Note: the PDK is modified. The flow below ran on ASAP7 with modified .lib files, in which the cells' delays, pin capacitances and power were randomly rescaled. The results are therefore not those of the original ASAP7. The other PDK files (.lef, .gds, wire RC) are unchanged.

<file path="src/rtl/conv_inst_fetch_pkg.sv">
// Shared defaults and FSM encoding for the conv instruction fetcher.
package conv_inst_fetch_pkg;

   localparam int IRW_D = 30;
   localparam int IN_D  = 3;
   localparam int AW_D  = 14;
   localparam int CW_D  = 8;

   typedef enum logic [1:0] {
      IDLE,
      RUN,
      FIN
   } state_t;

endpackage

</file>
<file path="src/rtl/conv_inst_fetch_if.sv">
// Bundle valid/ready port between the fetcher and the loop stage.
interface conv_inst_fetch_if
   import conv_inst_fetch_pkg::*;
#(
   parameter int W = IRW_D * IN_D
);

   logic [W-1:0] bndl_data;
   logic         bndl_valid;
   logic         bndl_ready;

   modport master (
      output bndl_data,
      output bndl_valid,
      input  bndl_ready
   );

   modport slave (
      input  bndl_data,
      input  bndl_valid,
      output bndl_ready
   );

endinterface

</file>
<file path="src/rtl/conv_inst_fetch.sv">
// Reads instruction words from SRAM and packs IN of them per bundle
// onto a registered valid/ready output.
module conv_inst_fetch
   import conv_inst_fetch_pkg::*;
#(
   parameter int IRW = IRW_D,
   parameter int IN  = IN_D,
   parameter int AW  = AW_D,
   parameter int CW  = CW_D
) (
   input  logic              clk,
   input  logic              rst_n,
   input  logic              start,
   input  logic [AW-1:0]     start_addr,
   input  logic [CW-1:0]     bndl_num,
   output logic              busy,
   output logic              done,
   output logic              mem_en,
   output logic [AW-1:0]     mem_addr,
   input  logic [IRW-1:0]    mem_rdata,
   conv_inst_fetch_if.master bndl
);

   localparam int WCW = $clog2(IN + 1);

   state_t state, state_nxt;

   logic [CW-1:0]      num;
   logic [CW-1:0]      bi;
   logic [CW-1:0]      bo;
   logic [WCW-1:0]     wcnt;
   logic [WCW-1:0]     wbase;
   logic [WCW-1:0]     wnext;
   logic [AW-1:0]      addr;
   logic               rd_v;
   logic [WCW-1:0]     rd_k;
   logic [IRW-1:0]     slot [IN];
   logic               full;
   logic               hs;
   logic               last_in;
   logic               move;
   logic               issue;
   logic               go;
   logic [IRW*IN-1:0]  asm_data;

   assign hs      = bndl.bndl_valid & bndl.bndl_ready;
   assign last_in = rd_v && (rd_k == WCW'(IN - 1));
   // The last word can bypass the buffer straight into the output register.
   assign move    = (last_in || full) && (!bndl.bndl_valid || hs);
   assign issue   = (state == RUN) && (bi < num) &&
                    ((wcnt < WCW'(IN)) || move);
   assign wbase   = (wcnt == WCW'(IN)) ? '0 : wcnt;
   assign wnext   = wbase + WCW'(1);
   assign go      = (state == IDLE) && start;
   assign mem_en  = issue;
   assign mem_addr = addr;

   always_comb begin
      asm_data = '0;
      for (int k = 0; k < IN; k++) begin
         if (k == IN - 1 && !full)
            asm_data[k*IRW +: IRW] = mem_rdata;
         else
            asm_data[k*IRW +: IRW] = slot[k];
      end
   end

   always_ff @(posedge clk or negedge rst_n) begin
      if (!rst_n) state <= IDLE;
      else        state <= state_nxt;
   end

   always_comb begin
      state_nxt = state;
      unique case (state)
         IDLE: if (start) state_nxt = (bndl_num == '0) ? FIN : RUN;
         RUN:  if (hs && bo == num - CW'(1)) state_nxt = FIN;
         FIN:  state_nxt = IDLE;
         default: state_nxt = IDLE;
      endcase
   end

   always_comb begin
      busy = 1'b0;
      done = 1'b0;
      unique case (state)
         IDLE: ;
         RUN:  busy = 1'b1;
         FIN: begin
            busy = 1'b1;
            done = 1'b1;
         end
         default: ;
      endcase
   end

   always_ff @(posedge clk or negedge rst_n) begin
      if (!rst_n) begin
         num  <= '0;
         bi   <= '0;
         bo   <= '0;
         wcnt <= '0;
         addr <= '0;
      end else if (go) begin
         num  <= bndl_num;
         bi   <= '0;
         bo   <= '0;
         wcnt <= '0;
         addr <= start_addr;
      end else begin
         if (hs) bo <= bo + CW'(1);
         if (issue) begin
            addr <= addr + AW'(1);
            wcnt <= wnext;
            if (wnext == WCW'(IN)) bi <= bi + CW'(1);
         end else if (move && wcnt == WCW'(IN)) begin
            wcnt <= '0;
         end
      end
   end

   always_ff @(posedge clk or negedge rst_n) begin
      if (!rst_n) begin
         rd_v <= 1'b0;
         rd_k <= '0;
         full <= 1'b0;
         for (int k = 0; k < IN; k++) slot[k] <= '0;
      end else begin
         rd_v <= issue;
         if (issue) rd_k <= wbase;
         if (rd_v) slot[rd_k] <= mem_rdata;
         if (move)         full <= 1'b0;
         else if (last_in) full <= 1'b1;
      end
   end

   always_ff @(posedge clk or negedge rst_n) begin
      if (!rst_n) begin
         bndl.bndl_data  <= '0;
         bndl.bndl_valid <= 1'b0;
      end else if (move) begin
         bndl.bndl_data  <= asm_data;
         bndl.bndl_valid <= 1'b1;
      end else if (hs) begin
         bndl.bndl_valid <= 1'b0;
      end
   end

endmodule

</file>
<file path="src/flat_wrapper.sv">
// flat-port wrapper written by rule: the top's interface ports become plain ports
module conv_inst_fetch_flat import conv_inst_fetch_pkg::*;
#(
   parameter int IRW = IRW_D,
   parameter int IN  = IN_D,
   parameter int AW  = AW_D,
   parameter int CW  = CW_D
)
  (clk, rst_n, start, start_addr, bndl_num, busy, done, mem_en, mem_addr, mem_rdata, bndl_bndl_data, bndl_bndl_valid, bndl_bndl_ready);
  conv_inst_fetch_if bndl_i ();
  input  logic clk;
  input  logic rst_n;
  input  logic start;
  input  logic [AW-1:0] start_addr;
  input  logic [CW-1:0] bndl_num;
  output logic busy;
  output logic done;
  output logic mem_en;
  output logic [AW-1:0] mem_addr;
  input  logic [IRW-1:0] mem_rdata;
  output wire logic [$bits(bndl_i.bndl_data)-1:0] bndl_bndl_data;
  output wire logic [$bits(bndl_i.bndl_valid)-1:0] bndl_bndl_valid;
  input wire logic [$bits(bndl_i.bndl_ready)-1:0] bndl_bndl_ready;
  assign bndl_bndl_data = bndl_i.bndl_data;
  assign bndl_bndl_valid = bndl_i.bndl_valid;
  assign bndl_i.bndl_ready = bndl_bndl_ready;
  conv_inst_fetch #(.IRW(IRW), .IN(IN), .AW(AW), .CW(CW)) u_core (.clk(clk), .rst_n(rst_n), .start(start), .start_addr(start_addr), .bndl_num(bndl_num), .busy(busy), .done(done), .mem_en(mem_en), .mem_addr(mem_addr), .mem_rdata(mem_rdata), .bndl(bndl_i));
endmodule
</file>
<file path="config.mk">
export PLATFORM = asap7
export DESIGN_NAME = conv_inst_fetch_flat
export DESIGN_NICKNAME = d
export VERILOG_FILES = /design/src/rtl/conv_inst_fetch_pkg.sv /design/src/rtl/conv_inst_fetch_if.sv /design/src/rtl/conv_inst_fetch.sv /design/src/flat_wrapper.sv
export SDC_FILE = /design/constraint.sdc
export NUM_CORES = 1
export LEC_CHECK = 0
export ABC_AREA = 1
export BC_NLDM_LIB_FILES = /design/modified/asap7sc7p5t_AO_RVT_FF_nldm_211120.lib /design/modified/asap7sc7p5t_INVBUF_RVT_FF_nldm_220122.lib /design/modified/asap7sc7p5t_OA_RVT_FF_nldm_211120.lib /design/modified/asap7sc7p5t_SIMPLE_RVT_FF_nldm_211120.lib /design/modified/asap7sc7p5t_SEQ_RVT_FF_nldm_220123.lib
export BUFFER_PORTS_ARGS = -buffer_cell BUFx2_ASAP7_75t_R
export CORE_UTILIZATION = 55
export CORNER = BC
export DETAILED_ROUTE_END_ITERATION = 10
export HOLD_SLACK_MARGIN = 10.0
export PLACE_DENSITY = 0.81
export SETUP_SLACK_MARGIN = 10.0
export SLEW_MARGIN = 10
export SYNTH_ARGS = -nofsm -noshare
export SYNTH_HDL_FRONTEND = slang
export SYNTH_SLANG_ARGS = --single-unit
export TNS_END_PERCENT = 20
</file>
<file path="constraint.sdc">
# times in ps, capacitances in fF
create_clock -name clk -period 350 [get_ports clk]
set_input_delay 52.5 -clock clk [delete_from_list [all_inputs] [get_ports clk]]
set_output_delay 52.5 -clock clk [all_outputs]
set_load 0.5 [all_outputs]
</file>
<file path="asap7_excerpts/config.mk">
# Excerpt of asap7/config.mk
# A value set with ?= is a default, which the design's own settings replace.
export DONT_USE_CELLS          = *x1p*_ASAP7* *xp*_ASAP7*
export DONT_USE_CELLS          += SDF* ICG*
export MIN_ROUTING_LAYER       ?= M2
export MIN_CLK_ROUTING_LAYER   ?= M4
export MAX_ROUTING_LAYER       ?= M7
</file>
<file path="asap7_excerpts/tech.lef">
# Excerpt of asap7/lef/asap7_tech_1x_201209.lef
LAYER M2
  TYPE ROUTING ;
  DIRECTION HORIZONTAL ;
  WIDTH 0.018 ;
  PITCH 0.045 0.036 ;
END M2
LAYER M3
  TYPE ROUTING ;
  DIRECTION VERTICAL ;
  PITCH 0.036 ;
  WIDTH 0.018 ;
END M3
LAYER M4
  TYPE ROUTING ;
  DIRECTION HORIZONTAL ;
  PITCH 0.048 ;
  WIDTH 0.024 ;
END M4
LAYER M5
  TYPE ROUTING ;
  DIRECTION VERTICAL ;
  PITCH 0.048 ;
  WIDTH 0.024 ;
END M5
LAYER M6
  TYPE ROUTING ;
  DIRECTION HORIZONTAL ;
  PITCH 0.064 ;
  WIDTH 0.032 ;
END M6
LAYER M7
  TYPE ROUTING ;
  DIRECTION VERTICAL ;
  PITCH 0.064 ;
  WIDTH 0.032 ;
  TYPE ROUTING ;
  DIRECTION VERTICAL ;
END M7
# Excerpt of asap7/lef/asap7sc7p5t_28_R_1x_220121a.lef
SITE asap7sc7p5t
  CLASS CORE ;
  SIZE 0.054 BY 0.270 ;
END asap7sc7p5t
</file>
<file path="asap7_excerpts/setRC.tcl">
# Excerpt of asap7/setRC.tcl
# kohm/um and fF/um, for estimates until the routed wires are extracted.
set_layer_rc -layer M2 -resistance 4.62311E-02 -capacitance 1.84542E-01
set_layer_rc -layer M3 -resistance 3.63251E-02 -capacitance 1.53955E-01
set_layer_rc -layer M4 -resistance 2.03083E-02 -capacitance 1.89434E-01
set_layer_rc -layer M5 -resistance 1.93005E-02 -capacitance 1.71593E-01
set_layer_rc -layer M6 -resistance 1.18619E-02 -capacitance 1.76146E-01
set_layer_rc -layer M7 -resistance 1.25311E-02 -capacitance 1.47030E-01
set_wire_rc -signal -resistance 3.23151E-02 -capacitance 1.73323E-01
set_wire_rc -clock -resistance 5.13971E-02 -capacitance 1.44549E-01
</file>
<file path="asap7_excerpts/modified/cells.lib">
/* Modified .lib (not the original ASAP7 values) */
/* An excerpt, not the whole library; the values are the modified ones that the flow read. It holds,
   for a selection of cell families, the type with the most instances after synthesis of the first
   run. Some cells of the worst setup path after synthesis of the first run are included. Delay
   tables are given for some arcs of that path, cut to the rows and columns near its slews and
   loads. Where several tables fit an arc's edges, the slowest sets its delay; tables that set no
   delay on this path are left out. The other tables are samples, cut to their first index points.
   Units and nominal conditions, the same in each file, are given once. Other cells, attributes and
   tables are omitted. */
/* /design/modified/asap7sc7p5t_AO_RVT_FF_nldm_211120.lib (modified) */
library (asap7sc7p5t_AO_RVT_FF_nldm_211120) {
  delay_model : table_lookup;
  capacitive_load_unit (1,ff);
  leakage_power_unit : "1pW";
  time_unit : "1ps";
  voltage_unit : "1V";
  nom_voltage : 0.77;
  lu_table_template (delay_template_7x7_x1) {
    variable_1 : input_net_transition;
    variable_2 : total_output_net_capacitance;
  }
  power_lut_template (power_template_7x7_x1) {
    variable_1 : input_transition_time;
    variable_2 : total_output_net_capacitance;
  }
  cell (AO21x1_ASAP7_75t_R) {
    area : 0.08748;
    leakage_power () {
      value : 102.519;
    }
    pin (Y) {
      direction : output;
      function : "(A1 * A2) + (B)";
      max_capacitance : 46.08;
      internal_power () {
        related_pin : "B";
        when : "(!A1 * !A2)";
        rise_power (power_template_7x7_x1) {
          index_1 ("5, 10");
          index_2 ("0.72, 1.44, 2.88");
          values ( \
            "0.179371, 0.187809, 0.195127", \
            "0.170758, 0.177702, 0.185276" \
          );
        }
      }
    }
    pin (A1) {
      direction : input;
      capacitance : 0.508407;
      rise_capacitance : 0.508407;
      fall_capacitance : 0.50151;
    }
    pin (A2) {
      direction : input;
      capacitance : 0.520022;
      rise_capacitance : 0.520022;
      fall_capacitance : 0.519881;
    }
    pin (B) {
      direction : input;
      capacitance : 0.52026;
      rise_capacitance : 0.513991;
      fall_capacitance : 0.52026;
    }
  }
  cell (AOI21x1_ASAP7_75t_R) {
    area : 0.11664;
    pin (Y) {
      direction : output;
      function : "(!A1 * !B) + (!A2 * !B)";
      max_capacitance : 23.04;
      timing () {
        related_pin : "B";
        timing_sense : negative_unate;
        timing_type : combinational;
        when : "(A1 * !A2)";
        cell_rise (delay_template_7x7_x1) {
          index_1 ("5, 10, 20");
          index_2 ("1.44, 2.88, 5.76");
          values ( \
            "11.5538, 16.1394, 25.0945", \
            "13.3744, 17.9327, 26.9317", \
            "16.9027, 21.8158, 30.8554" \
          );
        }
      }
    }
    pin (A1) {
      direction : input;
      capacitance : 1.01663;
      rise_capacitance : 1.00309;
      fall_capacitance : 1.01663;
    }
    pin (A2) {
      direction : input;
      capacitance : 0.893611;
      rise_capacitance : 0.892849;
      fall_capacitance : 0.893611;
    }
    pin (B) {
      direction : input;
      capacitance : 1.01813;
      rise_capacitance : 1.01813;
      fall_capacitance : 1.01609;
    }
  }
}
/* /design/modified/asap7sc7p5t_INVBUF_RVT_FF_nldm_220122.lib (modified) */
library (asap7sc7p5t_INVBUF_RVT_FF_nldm_211120) {
  lu_table_template (delay_template_7x7_x1) {
    variable_1 : input_net_transition;
    variable_2 : total_output_net_capacitance;
  }
  cell (BUFx2_ASAP7_75t_R) {
    area : 0.0729;
    leakage_power () {
      value : 124.379;
    }
    pin (Y) {
      direction : output;
      function : "A";
      max_capacitance : 92.16;
    }
    pin (A) {
      direction : input;
      capacitance : 0.611665;
      rise_capacitance : 0.611665;
      fall_capacitance : 0.611308;
    }
  }
  cell (BUFx3_ASAP7_75t_R) {
    area : 0.08748;
    pin (Y) {
      direction : output;
      function : "A";
      max_capacitance : 92.16;
      timing () {
        related_pin : "A";
        timing_sense : positive_unate;
        timing_type : combinational;
        cell_rise (delay_template_7x7_x1) {
          index_1 ("10, 20, 40, 80, 160");
          index_2 ("2.88, 5.76, 11.52");
          values ( \
            "18.472, 22.0805, 28.7144", \
            "21.8688, 25.493, 32.0731", \
            "26.4106, 30.0756, 36.7711", \
            "32.3224, 36.0861, 42.8071", \
            "39.7535, 43.8205, 50.5259" \
          );
        }
      }
    }
    pin (A) {
      direction : input;
      capacitance : 0.735124;
      rise_capacitance : 0.734968;
      fall_capacitance : 0.735124;
    }
  }
  cell (INVx1_ASAP7_75t_R) {
    area : 0.04374;
    leakage_power () {
      value : 56.0999;
    }
    pin (Y) {
      direction : output;
      function : "!A";
      max_capacitance : 46.08;
      timing () {
        related_pin : "A";
        timing_sense : negative_unate;
        timing_type : combinational;
        cell_rise (delay_template_7x7_x1) {
          index_1 ("20, 40");
          index_2 ("0.72, 1.44");
          values ( \
            "16.8515, 22.4159", \
            "22.4702, 29.8492" \
          );
        }
      }
    }
    pin (A) {
      direction : input;
      capacitance : 0.642693;
      rise_capacitance : 0.642657;
      fall_capacitance : 0.642693;
    }
  }
}
/* /design/modified/asap7sc7p5t_OA_RVT_FF_nldm_211120.lib (modified) */
library (asap7sc7p5t_OA_RVT_FF_nldm_211120) {
  lu_table_template (delay_template_7x7_x1) {
    variable_1 : input_net_transition;
    variable_2 : total_output_net_capacitance;
  }
  cell (OA21x2_ASAP7_75t_R) {
    area : 0.10206;
    leakage_power () {
      value : 134.968;
    }
    pin (Y) {
      direction : output;
      function : "(A1 * B) + (A2 * B)";
      max_capacitance : 92.16;
    }
    pin (A1) {
      direction : input;
      capacitance : 0.760579;
      rise_capacitance : 0.750448;
      fall_capacitance : 0.760579;
    }
    pin (A2) {
      direction : input;
      capacitance : 0.797643;
      rise_capacitance : 0.797643;
      fall_capacitance : 0.797558;
    }
    pin (B) {
      direction : input;
      capacitance : 0.782675;
      rise_capacitance : 0.782675;
      fall_capacitance : 0.77398;
    }
  }
  cell (OAI21x1_ASAP7_75t_R) {
    area : 0.11664;
    pin (Y) {
      direction : output;
      function : "(!A1 * !A2) + (!B)";
      max_capacitance : 46.08;
      timing () {
        related_pin : "A2";
        timing_sense : negative_unate;
        timing_type : combinational;
        cell_fall (delay_template_7x7_x1) {
          index_1 ("20, 40");
          index_2 ("0.72, 1.44");
          values ( \
            "10.457, 12.6928", \
            "12.7105, 15.4724" \
          );
        }
      }
    }
    pin (A1) {
      direction : input;
      capacitance : 1.52423;
      rise_capacitance : 1.52423;
      fall_capacitance : 1.50665;
    }
    pin (A2) {
      direction : input;
      capacitance : 1.32707;
      rise_capacitance : 1.32546;
      fall_capacitance : 1.32707;
    }
    pin (B) {
      direction : input;
      capacitance : 1.69603;
      rise_capacitance : 1.69527;
      fall_capacitance : 1.69603;
    }
  }
}
/* /design/modified/asap7sc7p5t_SIMPLE_RVT_FF_nldm_211120.lib (modified) */
library (asap7sc7p5t_SIMPLE_RVT_FF_nldm_250407) {
  lu_table_template (delay_template_7x7) {
    variable_1 : input_net_transition;
    variable_2 : total_output_net_capacitance;
  }
  power_lut_template (power_template_7x7) {
    variable_1 : input_transition_time;
    variable_2 : total_output_net_capacitance;
  }
  cell (AND3x1_ASAP7_75t_R) {
    area : 0.08748;
    cell_leakage_power : 92.2097;
    leakage_power () {
      value : 92.2097;
    }
    pin (Y) {
      direction : output;
      function : "(A * B * C)";
      max_capacitance : 46.08;
      timing () {
        related_pin : "B";
        timing_sense : positive_unate;
        timing_type : combinational;
        cell_rise (delay_template_7x7) {
          index_1 ("20, 40");
          index_2 ("0.72, 1.44, 2.88");
          values ( \
            "25.2573, 28.626, 34.3824", \
            "28.7406, 32.2002, 38.0882" \
          );
        }
      }
    }
    pin (A) {
      direction : input;
      capacitance : 0.555324;
      rise_capacitance : 0.554559;
      fall_capacitance : 0.555324;
    }
    pin (B) {
      direction : input;
      capacitance : 0.52058;
      rise_capacitance : 0.52058;
      fall_capacitance : 0.511085;
    }
    pin (C) {
      direction : input;
      capacitance : 0.548604;
      rise_capacitance : 0.548604;
      fall_capacitance : 0.538456;
    }
  }
  cell (NAND2x1_ASAP7_75t_R) {
    area : 0.08748;
    cell_leakage_power : 102.232;
    leakage_power () {
      value : 102.232;
    }
    pin (Y) {
      direction : output;
      function : "(!A) + (!B)";
      max_capacitance : 46.08;
      timing () {
        related_pin : "A";
        timing_sense : negative_unate;
        timing_type : combinational;
        cell_rise (delay_template_7x7) {
          index_1 ("5, 10, 20");
          index_2 ("0.72, 1.44, 2.88");
          values ( \
            "11.5549, 14.5382, 20.3375", \
            "13.997, 16.9982, 22.8369", \
            "18.3185, 21.8894, 27.9584" \
          );
        }
      }
    }
    pin (A) {
      direction : input;
      capacitance : 1.38109;
      rise_capacitance : 1.38109;
      fall_capacitance : 1.338;
    }
    pin (B) {
      direction : input;
      capacitance : 1.3831;
      rise_capacitance : 1.38104;
      fall_capacitance : 1.3831;
    }
  }
  cell (NOR2x1_ASAP7_75t_R) {
    area : 0.08748;
    cell_leakage_power : 84.8649;
    leakage_power () {
      value : 84.8649;
    }
    pin (Y) {
      direction : output;
      function : "(!A * !B)";
      max_capacitance : 46.08;
      timing () {
        related_pin : "B";
        timing_sense : negative_unate;
        timing_type : combinational;
        cell_fall (delay_template_7x7) {
          index_1 ("5, 10, 20, 40");
          index_2 ("0.72, 1.44");
          values ( \
            "6.22576, 8.19502", \
            "7.66124, 9.79811", \
            "9.51511, 12.3406", \
            "12.0055, 15.6783" \
          );
        }
      }
      internal_power () {
        related_pin : "B";
        rise_power (power_template_7x7) {
          index_1 ("5, 10");
          index_2 ("0.72, 1.44, 2.88");
          values ( \
            "0.780921, 0.798968, 0.813483", \
            "0.760856, 0.775822, 0.795546" \
          );
        }
      }
    }
    pin (A) {
      direction : input;
      capacitance : 1.30733;
      rise_capacitance : 1.2633;
      fall_capacitance : 1.30733;
    }
    pin (B) {
      direction : input;
      capacitance : 1.32503;
      rise_capacitance : 1.32503;
      fall_capacitance : 1.32268;
    }
  }
  cell (OR4x1_ASAP7_75t_R) {
    area : 0.10206;
    cell_leakage_power : 66.2414;
    leakage_power () {
      value : 66.2414;
    }
    pin (Y) {
      direction : output;
      function : "(A) + (B) + (C) + (D)";
      max_capacitance : 46.08;
      timing () {
        related_pin : "A";
        timing_sense : positive_unate;
        timing_type : combinational;
        cell_rise (delay_template_7x7) {
          index_1 ("5, 10");
          index_2 ("0.72, 1.44");
          values ( \
            "19.0306, 22.9599", \
            "21.7497, 25.6838" \
          );
        }
      }
    }
    pin (A) {
      direction : input;
      capacitance : 0.742331;
      rise_capacitance : 0.742331;
      fall_capacitance : 0.740579;
    }
    pin (B) {
      direction : input;
      capacitance : 0.693419;
      rise_capacitance : 0.680423;
      fall_capacitance : 0.693419;
    }
    pin (C) {
      direction : input;
      capacitance : 0.691937;
      rise_capacitance : 0.677623;
      fall_capacitance : 0.691937;
    }
    pin (D) {
      direction : input;
      capacitance : 0.712401;
      rise_capacitance : 0.696837;
      fall_capacitance : 0.712401;
    }
  }
  cell (TIEHIx1_ASAP7_75t_R) {
    area : 0.04374;
    cell_leakage_power : 1.28862;
    leakage_power () {
      value : 1.28862;
    }
    pin (H) {
      direction : output;
      function : "1";
    }
  }
  cell (XOR2x2_ASAP7_75t_R) {
    area : 0.16038;
    cell_leakage_power : 283.896;
    leakage_power () {
      value : 283.896;
    }
    pin (Y) {
      direction : output;
      function : "(A * !B) + (!A * B)";
      max_capacitance : 92.16;
      timing () {
        related_pin : "A";
        timing_sense : non_unate;
        timing_type : combinational;
        cell_rise (delay_template_7x7) {
          index_1 ("5, 10, 20");
          index_2 ("1.44, 2.88, 5.76");
          values ( \
            "26.9915, 30.0124, 35.1547", \
            "28.7061, 31.7317, 36.873", \
            "31.6879, 34.7161, 39.8606" \
          );
        }
      }
    }
    pin (A) {
      direction : input;
      capacitance : 0.936076;
      rise_capacitance : 0.863596;
      fall_capacitance : 0.936076;
    }
    pin (B) {
      direction : input;
      capacitance : 1.01684;
      rise_capacitance : 1.01684;
      fall_capacitance : 1.01069;
    }
  }
}
/* /design/modified/asap7sc7p5t_SEQ_RVT_FF_nldm_220123.lib (modified) */
library (asap7sc7p5t_SEQ_RVT_FF_nldm_220123) {
  lu_table_template (delay_template_7x7) {
    variable_1 : input_net_transition;
    variable_2 : total_output_net_capacitance;
  }
  power_lut_template (passive_power_template_7x1) {
    variable_1 : input_transition_time;
  }
  cell (DFFASRHQNx1_ASAP7_75t_R) {
    area : 0.37908;
    leakage_power () {
      value : 249.779;
    }
    pin (QN) {
      direction : output;
      function : "IQN";
      max_capacitance : 46.08;
      timing () {
        related_pin : "CLK";
        timing_sense : non_unate;
        timing_type : rising_edge;
        cell_fall (delay_template_7x7) {
          index_1 ("5, 10");
          index_2 ("0.72, 1.44, 2.88");
          values ( \
            "50.0357, 55.4038, 64.0565", \
            "52.1348, 57.5097, 66.1635" \
          );
        }
      }
    }
    pin (CLK) {
      direction : input;
      capacitance : 0.613845;
      rise_capacitance : 0.613845;
      fall_capacitance : 0.613609;
      internal_power () {
        when : "(!D * !RESETN * !SETN * !QN)";
        rise_power (passive_power_template_7x1) {
          index_1 ("5, 10, 20");
          values ( \
            "0.491715, 0.4846, 0.477709" \
          );
        }
      }
    }
    pin (D) {
      direction : input;
      capacitance : 0.760583;
      rise_capacitance : 0.760583;
      fall_capacitance : 0.757023;
    }
    pin (RESETN) {
      direction : input;
      capacitance : 0.979549;
      rise_capacitance : 0.979549;
      fall_capacitance : 0.97637;
    }
    pin (SETN) {
      direction : input;
      capacitance : 1.42064;
      rise_capacitance : 1.41777;
      fall_capacitance : 1.42064;
    }
    ff (IQN,IQNN) {
      clear : "!SETN";
      clocked_on : "CLK";
      next_state : "!D";
      preset : "!RESETN";
    }
  }
}
</file>
Results with the modified .lib:
## Yosys cells after proc, flatten, opt, wreduce, memory -nomap -nowiden

Cells that the tools add are included.

| word-level totals | value |
|---|---|
| bits of input ports | 56 |
| register bits | 227 |
| output and inout port bits | 108 |

| cells by class | value |
|---|---|
| $add $sub $neg | 5 |
| equal/unequal tests | 8 |
| multiplexer cells | 25 |
| $lt $le $gt $ge | 4 |
| reductions and logical operators | 23 |
| bitwise gates (word level) | 2 |

Operators by type and width:

| operator | number |
|---|---|
| $bwmux W90 | 1 |
| $demux W30 S2 | 1 |
| $mux W30 | 2 |
| $mux W8 | 5 |
| $mux W14 | 2 |
| $add A8 B1 Y8 const B | 2 |
| $add A14 B1 Y14 const B | 1 |
| $mux W2 | 7 |
| $reduce_bool A2 Y1 | 5 |
| $eq A2 B2 Y1 const B | 4 |
| $eq A8 B8 Y1 | 1 |
| $logic_and A1 B1 Y1 | 8 |
| $logic_not A8 Y1 | 1 |
| $lt A8 B8 Y1 | 1 |
| $sub A8 B1 Y8 const B | 1 |
| $mux W1 | 6 |
| $ne A2 B2 Y1 const B | 2 |
| $pmux W2 S2 | 1 |
| $reduce_and A2 Y1 | 2 |
| $ge A3 B3 Y1 const B | 1 |
| $logic_or A1 B1 Y1 | 3 |
| $lt A3 B1 Y1 const B | 1 |
| $not A2 Y3 | 1 |
| $reduce_bool A3 Y1 | 1 |
| other kinds (7) | 7 |

## Logic depth before layout (Yosys ltp)

Gate-level depths: netlist of the first run.

| depth | value |
|---|---|
| depth in word-level cells | 8 |
| gate-level depth with buffers | 11 |
| depth with buffers taken out | 10 |

## Least setup slack after synthesis of the first run

OpenSTA, ideal clock, no wires.

| path | value |
|---|---|
| path kind | reg-to-reg |
| from | reg u_core.rd_k[1] |
| to | reg u_core.bi[1] |
| cell stages (with the launch flop) | 12 |
| arrival | 289.7 ps |
| period minus slack after synthesis | 310.3 ps |
| library setup time | 20.6 ps |
| path slack | 39.7 ps |
| path through | DFFASRHQNx1 INVx1 AND3x1 BUFx3 NOR2x2 NOR2x1 OAI21x1 AOI21x1 BUFx3 AND3x2 NOR2x1 NOR2x1 |

| between the ends | value |
|---|---|
| longest elaborated chain between the ends | 8 |

RTL lines:

| item | RTL line | source |
|---|---|---|
| start, declared | conv_inst_fetch.sv:36 | `logic [WCW-1:0] rd_k;` |
| start signal, assigned | conv_inst_fetch.sv:130 | `if (issue) rd_k <= wbase;` |
| $eq A2 B2 Y1 | conv_inst_fetch.sv:47 | `assign last_in = rd_v && (rd_k == WCW'(IN - 1));` |
| $logic_and A1 B1 Y1 | conv_inst_fetch.sv:47 |  |
| $logic_or A1 B1 Y1 | conv_inst_fetch.sv:49 | `assign move = (last_in \|\| full) && (!bndl.bndl_valid \|\| hs);` |
| $logic_and A1 B1 Y1 | conv_inst_fetch.sv:49 |  |
| $logic_or A1 B1 Y1 | conv_inst_fetch.sv:51 | `((wcnt < WCW'(IN)) \|\| move);` |
| $logic_and A1 B1 Y1 | conv_inst_fetch.sv:50 | `assign issue = (state == RUN) && (bi < num) &&` |
| net mem_en | flat_wrapper.sv:18 | `output logic mem_en;` |
| $reduce_bool A2 Y1 (no source line) | n/a |  |
| $reduce_and A2 Y1 (no source line) | n/a |  |
| end signal, assigned | conv_inst_fetch.sv:115 | `if (wnext == WCW'(IN)) bi <= bi + CW'(1);` |
| end, declared | conv_inst_fetch.sv:29 | `logic [CW-1:0] bi;` |

The timed path passes the listed nets, and every way through them passes these cells.
A chain may end at the register's enable or synchronous reset.

## Worst setup path after layout of the first run

| path | value |
|---|---|
| from | reg u_core.rd_k[0] |
| to | reg u_core.bndl.bndl_data[37] (netlist name) |

| between the ends | value |
|---|---|
| longest elaborated chain between the ends | 4 |

RTL lines:

| item | RTL line |
|---|---|
| $eq A2 B2 Y1 | conv_inst_fetch.sv:47 |
| $logic_and A1 B1 Y1 | conv_inst_fetch.sv:47 |
| $logic_or A1 B1 Y1 | conv_inst_fetch.sv:49 |
| $logic_and A1 B1 Y1 | conv_inst_fetch.sv:49 |

No other way between the ends.

## The excerpt's cells in the synthesized netlist of the first run

Cells by type:

| library cell | number | area (µm²) |
|---|---|---|
| DFFASRHQNx1 | 227 | 86.051 |
| NOR2x1 | 167 | 14.609 |
| AO21x1 | 163 | 14.259 |
| INVx1 | 143 | 6.255 |
| NAND2x1 | 110 | 9.623 |
| OA21x2 | 95 | 9.696 |
| BUFx2 | 60 | 4.374 |
| AOI21x1 | 29 | 3.383 |
| AND3x1 | 27 | 2.362 |
| XOR2x2 | 18 | 2.887 |
| OAI21x1 | 13 | 1.516 |
| BUFx3 | 3 | 0.262 |
| OR4x1 | 2 | 0.204 |
| TIEHIx1 | 1 | 0.044 |
| types not in the excerpt (13) | 43 | 5.088 |
| total | 1101 | 160.613 |

## Cell delays on the worst setup path before layout of the first run

OpenSTA, ideal clock, no wires.

| launch | value |
|---|---|
| path kind | reg-to-reg |
| clock arrival at the launching flip-flop | 0.0 ps |

Arcs:

| library cell | pins | edge in and out | input slew (ps) | load capacitance (fF) | arc delay (ps) | output arrival (ps) |
|---|---|---|---|---|---|---|
| DFFASRHQNx1 | CLK->QN | rise->fall | 0.0 | 2.45 | 59.4 | 59.4 |
| INVx1 | A->Y | fall->rise | 33.6 | 0.52 | 18.8 | 78.2 |
| AND3x1 | B->Y | rise->rise | 22.1 | 0.73 | 25.7 | 103.9 |
| BUFx3 | A->Y | rise->rise | 12.5 | 6.34 | 23.6 | 127.5 |
| NOR2x2 | B->Y | rise->fall | 19.8 | 4.03 | 14.2 | 141.7 |
| NOR2x1 | B->Y | fall->rise | 29.9 | 1.94 | 16.5 | 158.2 |
| OAI21x1 | A2->Y | rise->fall | 21.6 | 1.02 | 11.6 | 169.8 |
| AOI21x1 | B->Y | fall->rise | 14.2 | 5.46 | 27.6 | 197.4 |
| BUFx3 | A->Y | rise->rise | 45.1 | 8.71 | 34.3 | 231.7 |
| AND3x2 | A->Y | rise->rise | 26.5 | 2.59 | 35.7 | 267.3 |
| NOR2x1 | B->Y | rise->fall | 18.5 | 1.31 | 11.5 | 278.8 |
| NOR2x1 | A->Y | fall->rise | 22.4 | 0.76 | 10.9 | 289.7 |

| at the end point | value |
|---|---|
| arrival | 289.7 ps |
| data required time | 329.4 ps |
| path slack | 39.7 ps |

Results with the modified .lib:
==> results of run 1 <==
report_power, final:
| group | switching, uW | internal [uW] |
|---|---|---|
| Clock | 399 | 633 |
| Combinational | 1160 | 1760 |
| Sequential | 323 | 2470 |
| Total | 1880 | 4870 |
flip-flops by register name, indices dropped and copies added (netlist names), 2 cells and up:
signal / count
u_core.slot: 30
u_core.rd_k: 2
u_core.bi: 8
u_core.mem_addr: 14
u_core.bndl.bndl_data: 90
u_core.asm_data: 60
u_core.state: 2
u_core.wcnt: 2
u_core.num: 8
u_core.bo: 8
what timing repair did:
| action | 4_1_cts | 5_1_grt |
|---|---|---|
| hold buffers | 173 | 3 |
| setup endpoints to repair | 1 | 39 |
| gates cloned | 0 | 0 |
| pin swaps | 4 | 2 |
| setup buffers | 5 | 8 |
| endpoints found under the hold margin | 228 | 7 |
area by class of cell:
class / instances / area [sq um]
Tap cell: 124 / 3.62
Sequential cell: 227 / 86.1
Clock buffer: 37 / 5.23
Clock inverter: 13 / 0.816
Inverter: 144 / 6.44
Multi-Input combinational cell: 666 / 63.9
Timing Repair Buffer: 378 / 28.9
Tie cell: 227 / 9.93
Fill cell: 1349 / 79.8
routing by layer:
layer  routed length, microns  up-vias  share of wire, %  global-route usage, %
M5                        117        0               3.6                   2.63
M7                          0        -                 0                      0
M3                       1700      750                52                   23.4
M2                       1100     6280                34                   24.8
M4                        343      136                11                   2.18
M6                          0        0                 0                      0
M1                          -     4390                 -                      -
cells by family (layout without fill, tap and decap cells):
group	Yosys count	count (layout)	share of synthesized area, %
buffers and inverters	207	572	6.82
flip-flops	227	227	53.6
AND/OR/NAND/NOR	340	340	19.0
other	1	227	0.0272
XOR/XNOR	18	18	1.80
AO/OA/AOI/OAI	308	308	18.8
cells in the final DEF, fill, tap and decap left out, types with 23 or more instances in the layout:
cell,count
BUFx3,30
INVx1,135
AOI21x1,29
AO21x1,163
DFFASRHQNx1,227
OA21x2,95
BUFx2,346
NAND2x1,106
AND3x1,23
BUFx8,25
TIEHIx1,227
NOR2x1,166
worst max-delay path by stage:
stage                                            to
after global placement                 u_core.bi[1]
after CTS                                    mem_en
after detailed placement               u_core.bi[1]
final                     u_core.bndl.bndl_data[37]
after global routing                         mem_en
after floorplan                        u_core.bi[1]
stage by stage:
stage          total power (uW)  area [sq um]
2_1_floorplan              4840           170
3_3_place_gp               5390           184
3_5_place_dp               5430           184
4_1_cts                    6690           204
5_1_grt                    6920           205
6_report                   6750           205
worst max-delay path, cell delays in order, from the launching register on:
cell and delay, ps:
DFFASRHQNx1 70, AND3x2 33, NOR2x2 15, NOR2x2 16
BUFx6f 33, NAND2x1 58, OA21x2 29
==> results.md, run 1 <==
- The unique cell type count in the Yosys netlist is 27.
- In the synthesized netlist, the number of instances is 1101.
- The area of the die is 364 sq um.
- The slew of the pin with the lowest slew margin is 311 ps.
- Entering global routing, the biggest net connects 81 pins.
- The number of buffers on the longest clock path is 3.
- The total negative slack is -288 ps.
- The via count of the first global-routing pass is 10931.
- The final worst-path cycle share is 106%.
- The critical path start-end classification is flop to flop.
- The total power density per cell area is 32900 mW/mm^2.
- Clock tree synthesis inserted a total of 27 buffers.
- Clock tree synthesis found a total of 227 sinks.
- The final critical path time including I/O delays and setup is 373 ps.
- In this run the tightest slew margin relative to its limit is 2.71%.
- In this run the critical register-to-register path is launched from u_core.rd_k[0].
- For this run, design rule violations remaining after detail routing come to 0.
- The library cell with the highest instance count after synthesis is DFFASRHQNx1.
- The half-perimeter wire length after detailed placement is 2.09 mm.
- The later pin in the worst-skew pair is clocked with a latency of 96 ps.
- The worst setup path is captured at a flop.
- The signed area change from the synthesized netlist to the final layout is 27.6%.
- The first global-routing pass estimated 5.28 mm of wire.
- The detailed router placed 11556 vias in this run.
- The static leakage is 0.143 uW.
- The total count of hold-check failures in the final report is 0.
- The capture point of the worst reg-to-reg path is u_core.bndl.bndl_data[37].
- In this run, the number of DRC markers left after iteration 0 of detailed routing was 342.
- Across all register-to-register paths, the minimum setup slack is -23 ps.
- The first detailed-routing pass took 3 iterations.
- The number of flip-flops and latches in the synthesized netlist is 227.
- The startpoint class of the critical path is a flop.
- TritonCTS built the clock tree.
- Once the floorplan was initialized, standard cells occupied 56.4% of the core.
- The summed instance area of the synthesized netlist is 161 sq um.
- The post-route core utilization is 72.0%.
- The number of top-level pins is 164.
- VDD sags by at most 12.2 mV.
- A synthesized cell averages 0.146 sq um.
- The critical path starts at u_core.rd_k[0].
- The overall die height is 19.1 microns.
- The largest total area in the synthesized netlist belongs to DFFASRHQNx1.
- The max-slew violation count is 0.
- After synthesis, the share of flip-flops with an asynchronous set or reset is 100%.
- At the placement stage, the worst setup path has a slack of 31.2 ps.
- The routed length per placed instance is 1.80 microns.
- Among all flip-flop cells after synthesis, the most frequent one is DFFASRHQNx1.
- The worst hold path begins at start_addr[1].
- The worst hold margin is 14.7 ps.
- The depth of the worst hold-timing path is 5.
- The routability congestion estimate is 0.544.
- The total number of H-tree levels is 1.
- Max-cap violations in this run came to 0.
- The flow ran to the end, but the final reports show violations.
- The initialized floorplan defines 62 standard-cell rows.
- By count the netlist is led by DFFASRHQNx1 (227), NOR2x1 (167), AO21x1 (163).
- The data required time of the critical path is 425 ps.
- The type of the tightest min-delay check is input pin to flop.
- The final setup violation count is 21.
- Of the post-synthesis cell area, the dominant cell type holds 53.6%.
- The maximum clock rate is 2.68 GHz.
- The overall overflow remaining after global route is 0.
- The total of warnings raised by yosys is 1.
- Input and output buffers added on the ports amount to 163.
- The number of nets with antenna violations after detailed routing is 0.
- The final worst slack is -22.6 ps.
- The antenna diode count is 0.
- Clock skew on the completed layout was measured at 6.81 ps.
- At the end of the flow, the number of nets in the layout was 1727.
- Using the TritonRoute via totals, the vias-per-cell ratio works out to 6.36.
- The final reports fail on setup timing.
- Cells with a size suffix above 1 make up 34.4% of the layout.
- The post-synthesis sequential area ratio is 53.6%.
- The number of placed instances with taps included is 1577.
- The horizontal die dimension is 19.1 microns.
- The finished layout holds 1816 standard cells, fillers aside.
- The data arrival at the endpoint of the critical path is 448 ps.
- The total global routing track utilization is 10.8%.
- The worst register-to-register path has a depth of 6.
- The core outline area is 285 sq um.
- The clock slew at the register clock pins of the worst setup and hold paths is 17 ps.
- In this run the clock root is driven by a BUFx4.
- Setup repair after global routing could not meet its margin everywhere.
- The detailed-route wire length is 3.26 mm.
- The hold path endpoint is u_core.mem_addr[1].
- Along the worst path, the maximum fanout reaches 78.
- Ranked by total cell area, the synthesized netlist is headed by DFFASRHQNx1 (54%), NOR2x1 (9.1%), AO21x1 (8.9%), OA21x2 (6.0%), NAND2x1 (6.0%).
Power figures use the tool's default switching activity.
==> inputs of run 2 (changes only) <==
--- a/config.mk
+++ b/config.mk
@@ -5,7 +5,6 @@
 export SDC_FILE = /design/constraint.sdc
 export NUM_CORES = 1
 export LEC_CHECK = 0
-export ABC_AREA = 1
 export BC_NLDM_LIB_FILES = /design/modified/asap7sc7p5t_AO_RVT_FF_nldm_211120.lib /design/modified/asap7sc7p5t_INVBUF_RVT_FF_nldm_220122.lib /design/modified/asap7sc7p5t_OA_RVT_FF_nldm_211120.lib /design/modified/asap7sc7p5t_SIMPLE_RVT_FF_nldm_211120.lib /design/modified/asap7sc7p5t_SEQ_RVT_FF_nldm_220123.lib
 export BUFFER_PORTS_ARGS = -buffer_cell BUFx2_ASAP7_75t_R
 export CORE_UTILIZATION = 55
==> constraint.sdc (replaced) <==
# times in ps, capacitances in fF
create_clock -name clk -period 350 [get_ports clk]
set_input_delay 17.5 -clock clk [delete_from_list [all_inputs] [get_ports clk]]
set_output_delay 17.5 -clock clk [all_outputs]
set_load 0.5 [all_outputs]
Results with the modified .lib:
==> results.md, run 2 <==
- The run finished, with violations left.
- The checks that failed: setup timing.
- The signed area change from the synthesized netlist to the final layout is 37.1%.
- The power consumption is 6860 uW.
- The final layout contains 1789 nets.
- The area share of the largest cell type after synthesis is 55.9%.
- The min-delay analysis places its worst path in the category input pin to flop.
- The total global routing track utilization is 11.6%.
- TritonCTS built the clock tree.
- The register with the most flip-flops in the layout has 90 of them.
- The first global-routing pass estimated 5.42 mm of wire.
- In this run the tightest slew margin relative to its limit is 17.8%.
- The clock net sink count is 227.
- The antenna diode count is 0.
- The number of top-level pins is 164.
- The via count of the first global-routing pass is 11262.
- STA classifies the critical path endpoint as a flop.
- The internal reg-to-reg setup slack is -71 ps.
- The library cells used most frequently in the layout, excluding fill and tap cells, are BUFx2 (456), DFFASRHQNx1 (227), TIEHIx1 (227), INVx1 (120), AO21x1 (108).
- The synthesized area per cell is 0.154 sq um.
- The final design area excluding fillers is 211 sq um.
- The worst hold path passes through 7 cells.
- In this run the critical register-to-register path is captured at u_core.mem_addr[13].
- OpenSTA, run right after detailed placement, puts the worst setup slack at -75.7 ps.
- The floorplan has 61 rows.
- The routed layout has 11952 vias.
- Measured in cells, the most critical reg-to-reg path has a length of 7.
- For this run, design rule violations remaining after detail routing come to 0.
- Setup repair after global routing could not meet its margin everywhere.
- The total of warnings raised by yosys is 1.
- The final worst slack is -70.8 ps.
- Derived from the worst setup path, the maximum achievable clock frequency is 2.38 GHz.
- The most common library cell in the layout ignoring fill and taps is BUFx2.
- The worst register-to-register path begins at u_core.mem_addr[0].
- The cell at the root of the clock tree is BUFx4.
- The number of flip-flops and latches in the synthesized netlist is 227.
- The total number of H-tree levels is 1.
- The die covers 351 sq um.
- The static leakage is 0.148 uW.
- The clock insertion delay at the later pin of the skew report is 96 ps.
- The reported max-cap violation count is 0.
- The total count of hold-check failures in the final report is 0.
- The first detailed-routing pass ran for 4 iterations.
- Measured along the y axis, the die boundary spans 18.7 microns.
- The most used flip-flop cell after synthesis is DFFASRHQNx1.
- The number of nets with antenna violations after detailed routing is 0.
- Summing every instance area after synthesis gives 154 sq um.
- Of all cell types, the one taking the most synthesized area is DFFASRHQNx1.
- After layout, the minimum clock period comes to 421 ps.
- The critical path start-end classification is flop to flop.
- By count the netlist is led by DFFASRHQNx1 (227), INVx1 (128), AO21x1 (108).
- STA puts the critical path data required time at 429 ps.
- The routed length per placed instance is 1.86 microns.
- Sequential cells were found to cover 55.9% of the synthesized design area.
- The clock slew at the register clock pins of the worst setup and hold paths is 17 ps.
- The post-route clock skew is 8.18 ps.
- Synthesis produced 1003 cells.
- In the final layout, the share of cells above drive strength 1 is 43.4%.
- The routed via count divided by cell count is 6.40.
- The netlist uses 31 different library cells.
- The clock buffer count from CTS is 27.
- The core outline area is 275 sq um.
- More flip-flops sit in one register than any other, and that register is u_core.bndl.bndl_data.
- The final setup violation count is 10.
- The post-route core utilization is 76.8%.
- Counting flops with an async set or reset pin after synthesis yields a share of 100%.
- Dividing the final minimum period by the clock period gives 120%.
- STA classifies the critical path startpoint as a flop.
- At the pin with the least slew margin, the transition time is 263 ps.
- The maximum fanout along the worst path is 2.
- After routing, the total negative slack on setup checks comes to -279 ps.
- The effective utilization at floorplan is 56.0%.
- The horizontal die dimension is 18.7 microns.
- The max-slew violation count is 0.
- The final layout contains routed wiring with a total length of 3.47 mm.
- Entering global routing, the biggest net connects 152 pins.
- The first element of the critical path is u_core.mem_addr[0].
- Counting along the longest clock path gives a buffer depth of 3.
- In this run, the number of DRC markers left after iteration 0 of detailed routing was 261.
- The library cell with the highest instance count after synthesis is DFFASRHQNx1.
- The cell area after placement is 182 sq um.
- Sorting the synthesized cells by area gives the leading types as DFFASRHQNx1 (56%), AO21x1 (6.1%), NAND2x1 (5.8%), NOR2x1 (5.5%), OA21x2 (4.6%).
- The overall overflow remaining after global route is 0.
- IR analysis of the VDD net gives a maximum drop of 19.6 mV.
- Detailed placement ended at an HPWL of 2.02 mm.
- The worst setup path endpoint is u_core.mem_addr[13].
- The total of fill cells in the finished design is 1237.
- The data arrival at the endpoint of the critical path is 499 ps.
- During placement, the flow inserted port buffers numbering 163.
- Power spread over the standard cell area amounts to 32500 mW/mm^2.
- The routability congestion estimate is 0.546.
[run 2: changes by cell type in the layout (fill, tap and decap cells not counted), moves of 13 or more]
cell / change
AO21x1: -55
BUFx2: +110
BUFx3: +32
INVx1: -15
NOR2x1: -70
OA211x2: +36
OA21x2: -26
OR3x1: +20
XNOR2x2: +18
XOR2x2: -13
[run 2: routing by layer]
layer	share of wire (%)	wire length, microns	track usage [%]	vias up
M1	-	-	-	4478
M2	32	1120	26.0	6480
M3	53	1840	25.7	865
M4	11	394	2.26	129
M5	3.6	124	2.69	0
M6	0	0	0	0
M7	0	0	0	-
[run 2: final cells by class]
| type | count | area (sq um) | share of cell area [%] |
|---|---|---|---|
| Multi-Input combinational cell | 586 | 57.9 | 27.4 |
| Tap cell | 122 | 3.56 | 1.69 |
| Clock inverter | 11 | 0.656 | 0.311 |
| Inverter | 128 | 5.73 | 2.71 |
| Timing Repair Buffer | 536 | 42.5 | 20.1 |
| Clock buffer | 31 | 4.80 | 2.27 |
| Sequential cell | 227 | 86.1 | 40.8 |
| Tie cell | 227 | 9.93 | 4.70 |
[run 2: cell families (layout without fill, tap and decap cells)]
group                     after synthesis  in the layout  synth area share (%)
AOI/OAI and AO/OA                     266            266                  17.7
xor gates and xnor gates               23             23                  2.40
buffers and inverters                 189            706                  6.62
DFF                                   227            227                  55.9
other                                   1            227                0.0284
and+or+nand+nor                       297            297                  17.4
[run 2: timing repair]
action / in CTS / in global routing
pin swaps: 27 / 21
gates resized for setup: 10 / 8
setup endpoints to repair: 18 / 40
hold buffers: 290 / 1
setup buffers: 9 / 9
cloned: 0 / 2
hold endpoints to repair: 374 / 6
[run 2: worst max-delay path, cell delays in order, from the launching register on]
cell and delay, ps:
DFFASRHQNx1 63, OR5x2 83, OR4x1 61, OR4x1 63
OR3x1 46, OR3x1 43, XNOR2x2 26, OA21x2 19
[run 2: how the worst min path moves through the flow]
stage | from | to | slack [ps]
final | bndl_num[0] | u_core.num[0] | 15
after detailed placement | rst_n | u_core.bndl.bndl_data[12] | 24
after global placement | rst_n | u_core.asm_data[12] | 26
after floorplan | rst_n | u_core.asm_data[0] | -6
after CTS | start_addr[12] | u_core.mem_addr[12] | 11
after global routing | bndl_num[0] | u_core.num[0] | 11
[run 2: report_power, final]
group | total [uW] | internal (uW) | switching (uW)
clock | 979 | 594 | 385
sequential | 2730 | 2400 | 335
combinational | 3150 | 2020 | 1130
[run 2: metrics by stage]
stage,cells,hold WS [ps]
3_5_place_dp,1516,23.9
3_3_place_gp,1516,26.3
2_1_floorplan,1229,-5.66
4_1_cts,1857,10.8
6_report,1868,15.0
5_1_grt,1868,10.8
==> inputs of run 3 (changes only) <==
--- a/config.mk
+++ b/config.mk
@@ -6,12 +6,12 @@
 export NUM_CORES = 1
 export LEC_CHECK = 0
 export BC_NLDM_LIB_FILES = /design/modified/asap7sc7p5t_AO_RVT_FF_nldm_211120.lib /design/modified/asap7sc7p5t_INVBUF_RVT_FF_nldm_220122.lib /design/modified/asap7sc7p5t_OA_RVT_FF_nldm_211120.lib /design/modified/asap7sc7p5t_SIMPLE_RVT_FF_nldm_211120.lib /design/modified/asap7sc7p5t_SEQ_RVT_FF_nldm_220123.lib
-export BUFFER_PORTS_ARGS = -buffer_cell BUFx2_ASAP7_75t_R
 export CORE_UTILIZATION = 55
 export CORNER = BC
 export DETAILED_ROUTE_END_ITERATION = 10
+export DONT_BUFFER_PORTS = 1
 export HOLD_SLACK_MARGIN = 10.0
-export PLACE_DENSITY = 0.81
+export PLACE_DENSITY = 0.76
 export SETUP_SLACK_MARGIN = 10.0
 export SLEW_MARGIN = 10
 export SYNTH_ARGS = -nofsm -noshare
Results with the modified .lib:
==> results.md, run 3 (same netlist as run 2, synthesis figures left out) <==
- The final setup violation count is 23.
- The type of the tightest min-delay check is input pin to async pin.
- The detailed-route wire length is 3.50 mm.
- The clock net sink count is 227.
- The clock insertion delay at the later pin of the skew report is 96 ps.
- The total vias in the final route is 11913.
- The floorplan step defined a die boundary enclosing 351 sq um.
- The type of destination of the critical path is a flop.
- The number of antenna diodes in the final layout is 0.
- The total buffers and inverters traversed by the critical path is 0.
- The number of iterations in the first detailed-routing pass is 4.
- In this run the most used layer during global routing was M2.
- The cell area after placement is 169 sq um.
- Dividing total power by cell area gives a power density of 32000 mW/mm^2.
- The half-perimeter wire length after detailed placement is 1.92 mm.
- For this design, the slowest cell found on the critical path is OR5x2.
- At the pin with the least slew margin, the transition time is 188 ps.
- The worst setup path endpoint is u_core.mem_addr[13].
- The number of placed instances with taps included is 1354.
- The run finished, with violations left.
- Setup repair after global routing could not meet its margin everywhere.
- The largest single stage delay on the critical path is 81 ps.
- The first-iteration detailed-routing DRC count is 288.
- The wire length on M3 is 1.81 mm.
- The launch point of the worst reg-to-reg path is u_core.mem_addr[4].
- On the final layout, the worst clock skew is 7.03 ps.
- The finished layout holds 1791 standard cells, fillers aside.
- The placement-stage worst setup slack is -67.1 ps.
- The clock slew at the register clock pins of the worst setup and hold paths is 17 ps.
- The data required time of the critical path is 430 ps.
- In this run the number of cells on the critical path is 7.
- Data arrives at the worst endpoint at 509 ps.
- The routed via count divided by cell count is 6.65.
- In this run the worst setup path begins at u_core.mem_addr[4].
- The final critical path time including I/O delays and setup is 429 ps.
- The number of buffers on the longest clock path is 3.
- Pin placement for this block handled 164 I/O pins.
- Leaving out fill and tap cells, the most frequent cells in the layout are BUFx2 (389), DFFASRHQNx1 (227), TIEHIx1 (227), INVx1 (119), AO21x1 (108).
- The wire length on M2 is 1.14 mm.
- The worst path uses 123% of the clock period.
- The M2 demand-to-capacity share in global routing is 25.7%.
- The total of fill cells in the finished design is 1158.
- TritonCTS built the clock tree.
- The worst hold margin is 13.7 ps.
- The overall overflow remaining after global route is 0.
- Once detail routing completed, the nets flagged for antenna violations numbered 0.
- STA classifies the critical path startpoint as a flop.
- Along the worst path, the maximum fanout reaches 2.
- The signed area change from the synthesized netlist to the final layout is 33.3%.
- For this configuration, the core starts out at a cell density of 56.0%.
- Entering global routing, the biggest net connects 179 pins.
- The power consumption is 6560 uW.
- The core outline area is 275 sq um.
- Across every metal layer, demand over resource in global routing totals 11.1%.
- The first global-routing pass estimated 5.16 mm of wire.
- The register with the most flip-flops in the layout has 90 of them.
- The total number of H-tree levels is 1.
- VDD sags by at most 17.8 mV.
- The final reports fail on setup timing.
- In this run the tool buffered the top-level ports with 0 buffer cells.
- The final worst slack is -79.4 ps.
- Registers take 86.1 sq um.
- The critical path start-end classification is flop to flop.
- The horizontal die dimension is 18.7 microns.
- The number of clock buffers added by TritonCTS is 27.
- Measured against its own limit, the worst slew margin works out to 41.1%.
- The floorplan has 61 rows.
- Broken down by cell family, the worst path's largest delay share belongs to simple AND/OR/NAND/NOR gates.
- The multi-input combinational cells in the finished layout cover a total of 57.9 sq um.
- The M3 usage is 23.8%.
- In this run the critical register-to-register path is captured at u_core.mem_addr[13].
- The total count of hold-check failures in the final report is 0.
- The max-slew violation count came to 0.
- The via count of the first global-routing pass came to 10479.
- In the global route stage, M4 resource usage came out at 2.93%.
- The number of remaining DRC errors is 0.
- The register ranked first by flip-flop count is u_core.bndl.bndl_data.
- At the end of routability-driven placement, the weighted congestion stood at 0.551.
- Dividing the detail-routed wire length by the instance count gives 1.95 microns.
- The final design area excluding fillers is 205 sq um.
- The static leakage is 0.142 uW.
- The total M4 wirelength after detailed routing is 422 microns.
- Derived from the worst setup path, the maximum achievable clock frequency is 2.33 GHz.
- The most common library cell in the layout ignoring fill and taps is BUFx2.
- The floorplan step set the die height to 18.7 microns.
- The share of cells above drive strength 1 is 40.9%.
- The reported max-cap violation count is 0.
- The number of nets in the layout is 1712.
- The signal on the critical path passes through OR5x2 > OR4x1 > OR4x1 > OR3x1 > OR3x1 > XNOR2x2 > OA21x2.
- In this run the register-to-register setup slack is -79 ps.
- The cell at the root of the clock tree is BUFx4.
- The path depth of the worst reg2reg path is 7.
-- run 3: cell types whose count changed in the layout (fill, tap and decap cells not counted), sizes merged --
| cell | previous run | this run |
|---|---|---|
| BUF | 567 | 492 |
| INV | 139 | 137 |
-- run 3: cell type report --
| type | count | area share, % |
|---|---|---|
| Clock inverter | 9 | 0.277 |
| Sequential cell | 227 | 41.9 |
| Multi-Input combinational cell | 586 | 28.2 |
| Timing Repair Buffer | 459 | 17.8 |
| Tap cell | 122 | 1.73 |
| Tie cell | 227 | 4.84 |
| Clock buffer | 33 | 2.41 |
| Inverter | 128 | 2.79 |
-- run 3: worst reg2reg max path, stage delays in order, from the launching register on --
cell	delay (ps)
DFFASRHQNx1	63
OR5x2	81
OR4x1	63
OR4x1	64
OR3x1	48
OR3x1	46
XNOR2x2	28
OA21x2	20
-- run 3: repair_timing --
item	CTS	global route
hold endpoints to repair	384	113
setup buffers	1	5
hold buffers	281	104
pin swaps	14	25
setup endpoints to repair	14	33
-- run 3: metrics by stage --
step,TNS [ps],utilization (%)
after floorplan,-374,-
after global placement,-129,61.6
after detailed placement,-145,61.6
after CTS,-222,71.2
after global routing,-364,74.7
final,-521,74.7
-- run 3: worst min-delay path by stage --
stage	startpoint	endpoint	slack [ps]	depth (start not counted)
global placement	rst_n	u_core.asm_data[14]	3	0
detailed placement	rst_n	u_core.asm_data[14]	2	0
global route	bndl_num[3]	u_core.num[3]	12	7
CTS	start	u_core.state[0]	-68	2
floorplan	rst_n	u_core.asm_data[0]	-6	0
finish	rst_n	u_core.asm_data[14]	14	7
-- run 3: layer usage --
layer	part of all wire, %	vias up
M1	-	4324
M2	33	6523
M3	52	918
M4	12	148
M5	3.7	0
M6	0	0
M7	0	-
-- run 3: power breakdown --
part           leakage, uW  switching, uW  internal [uW]
Sequential          0.0345            341           2400
Clock              0.00651            387            606
Combinational        0.101           1080           1750
Total                0.142           1810           4760
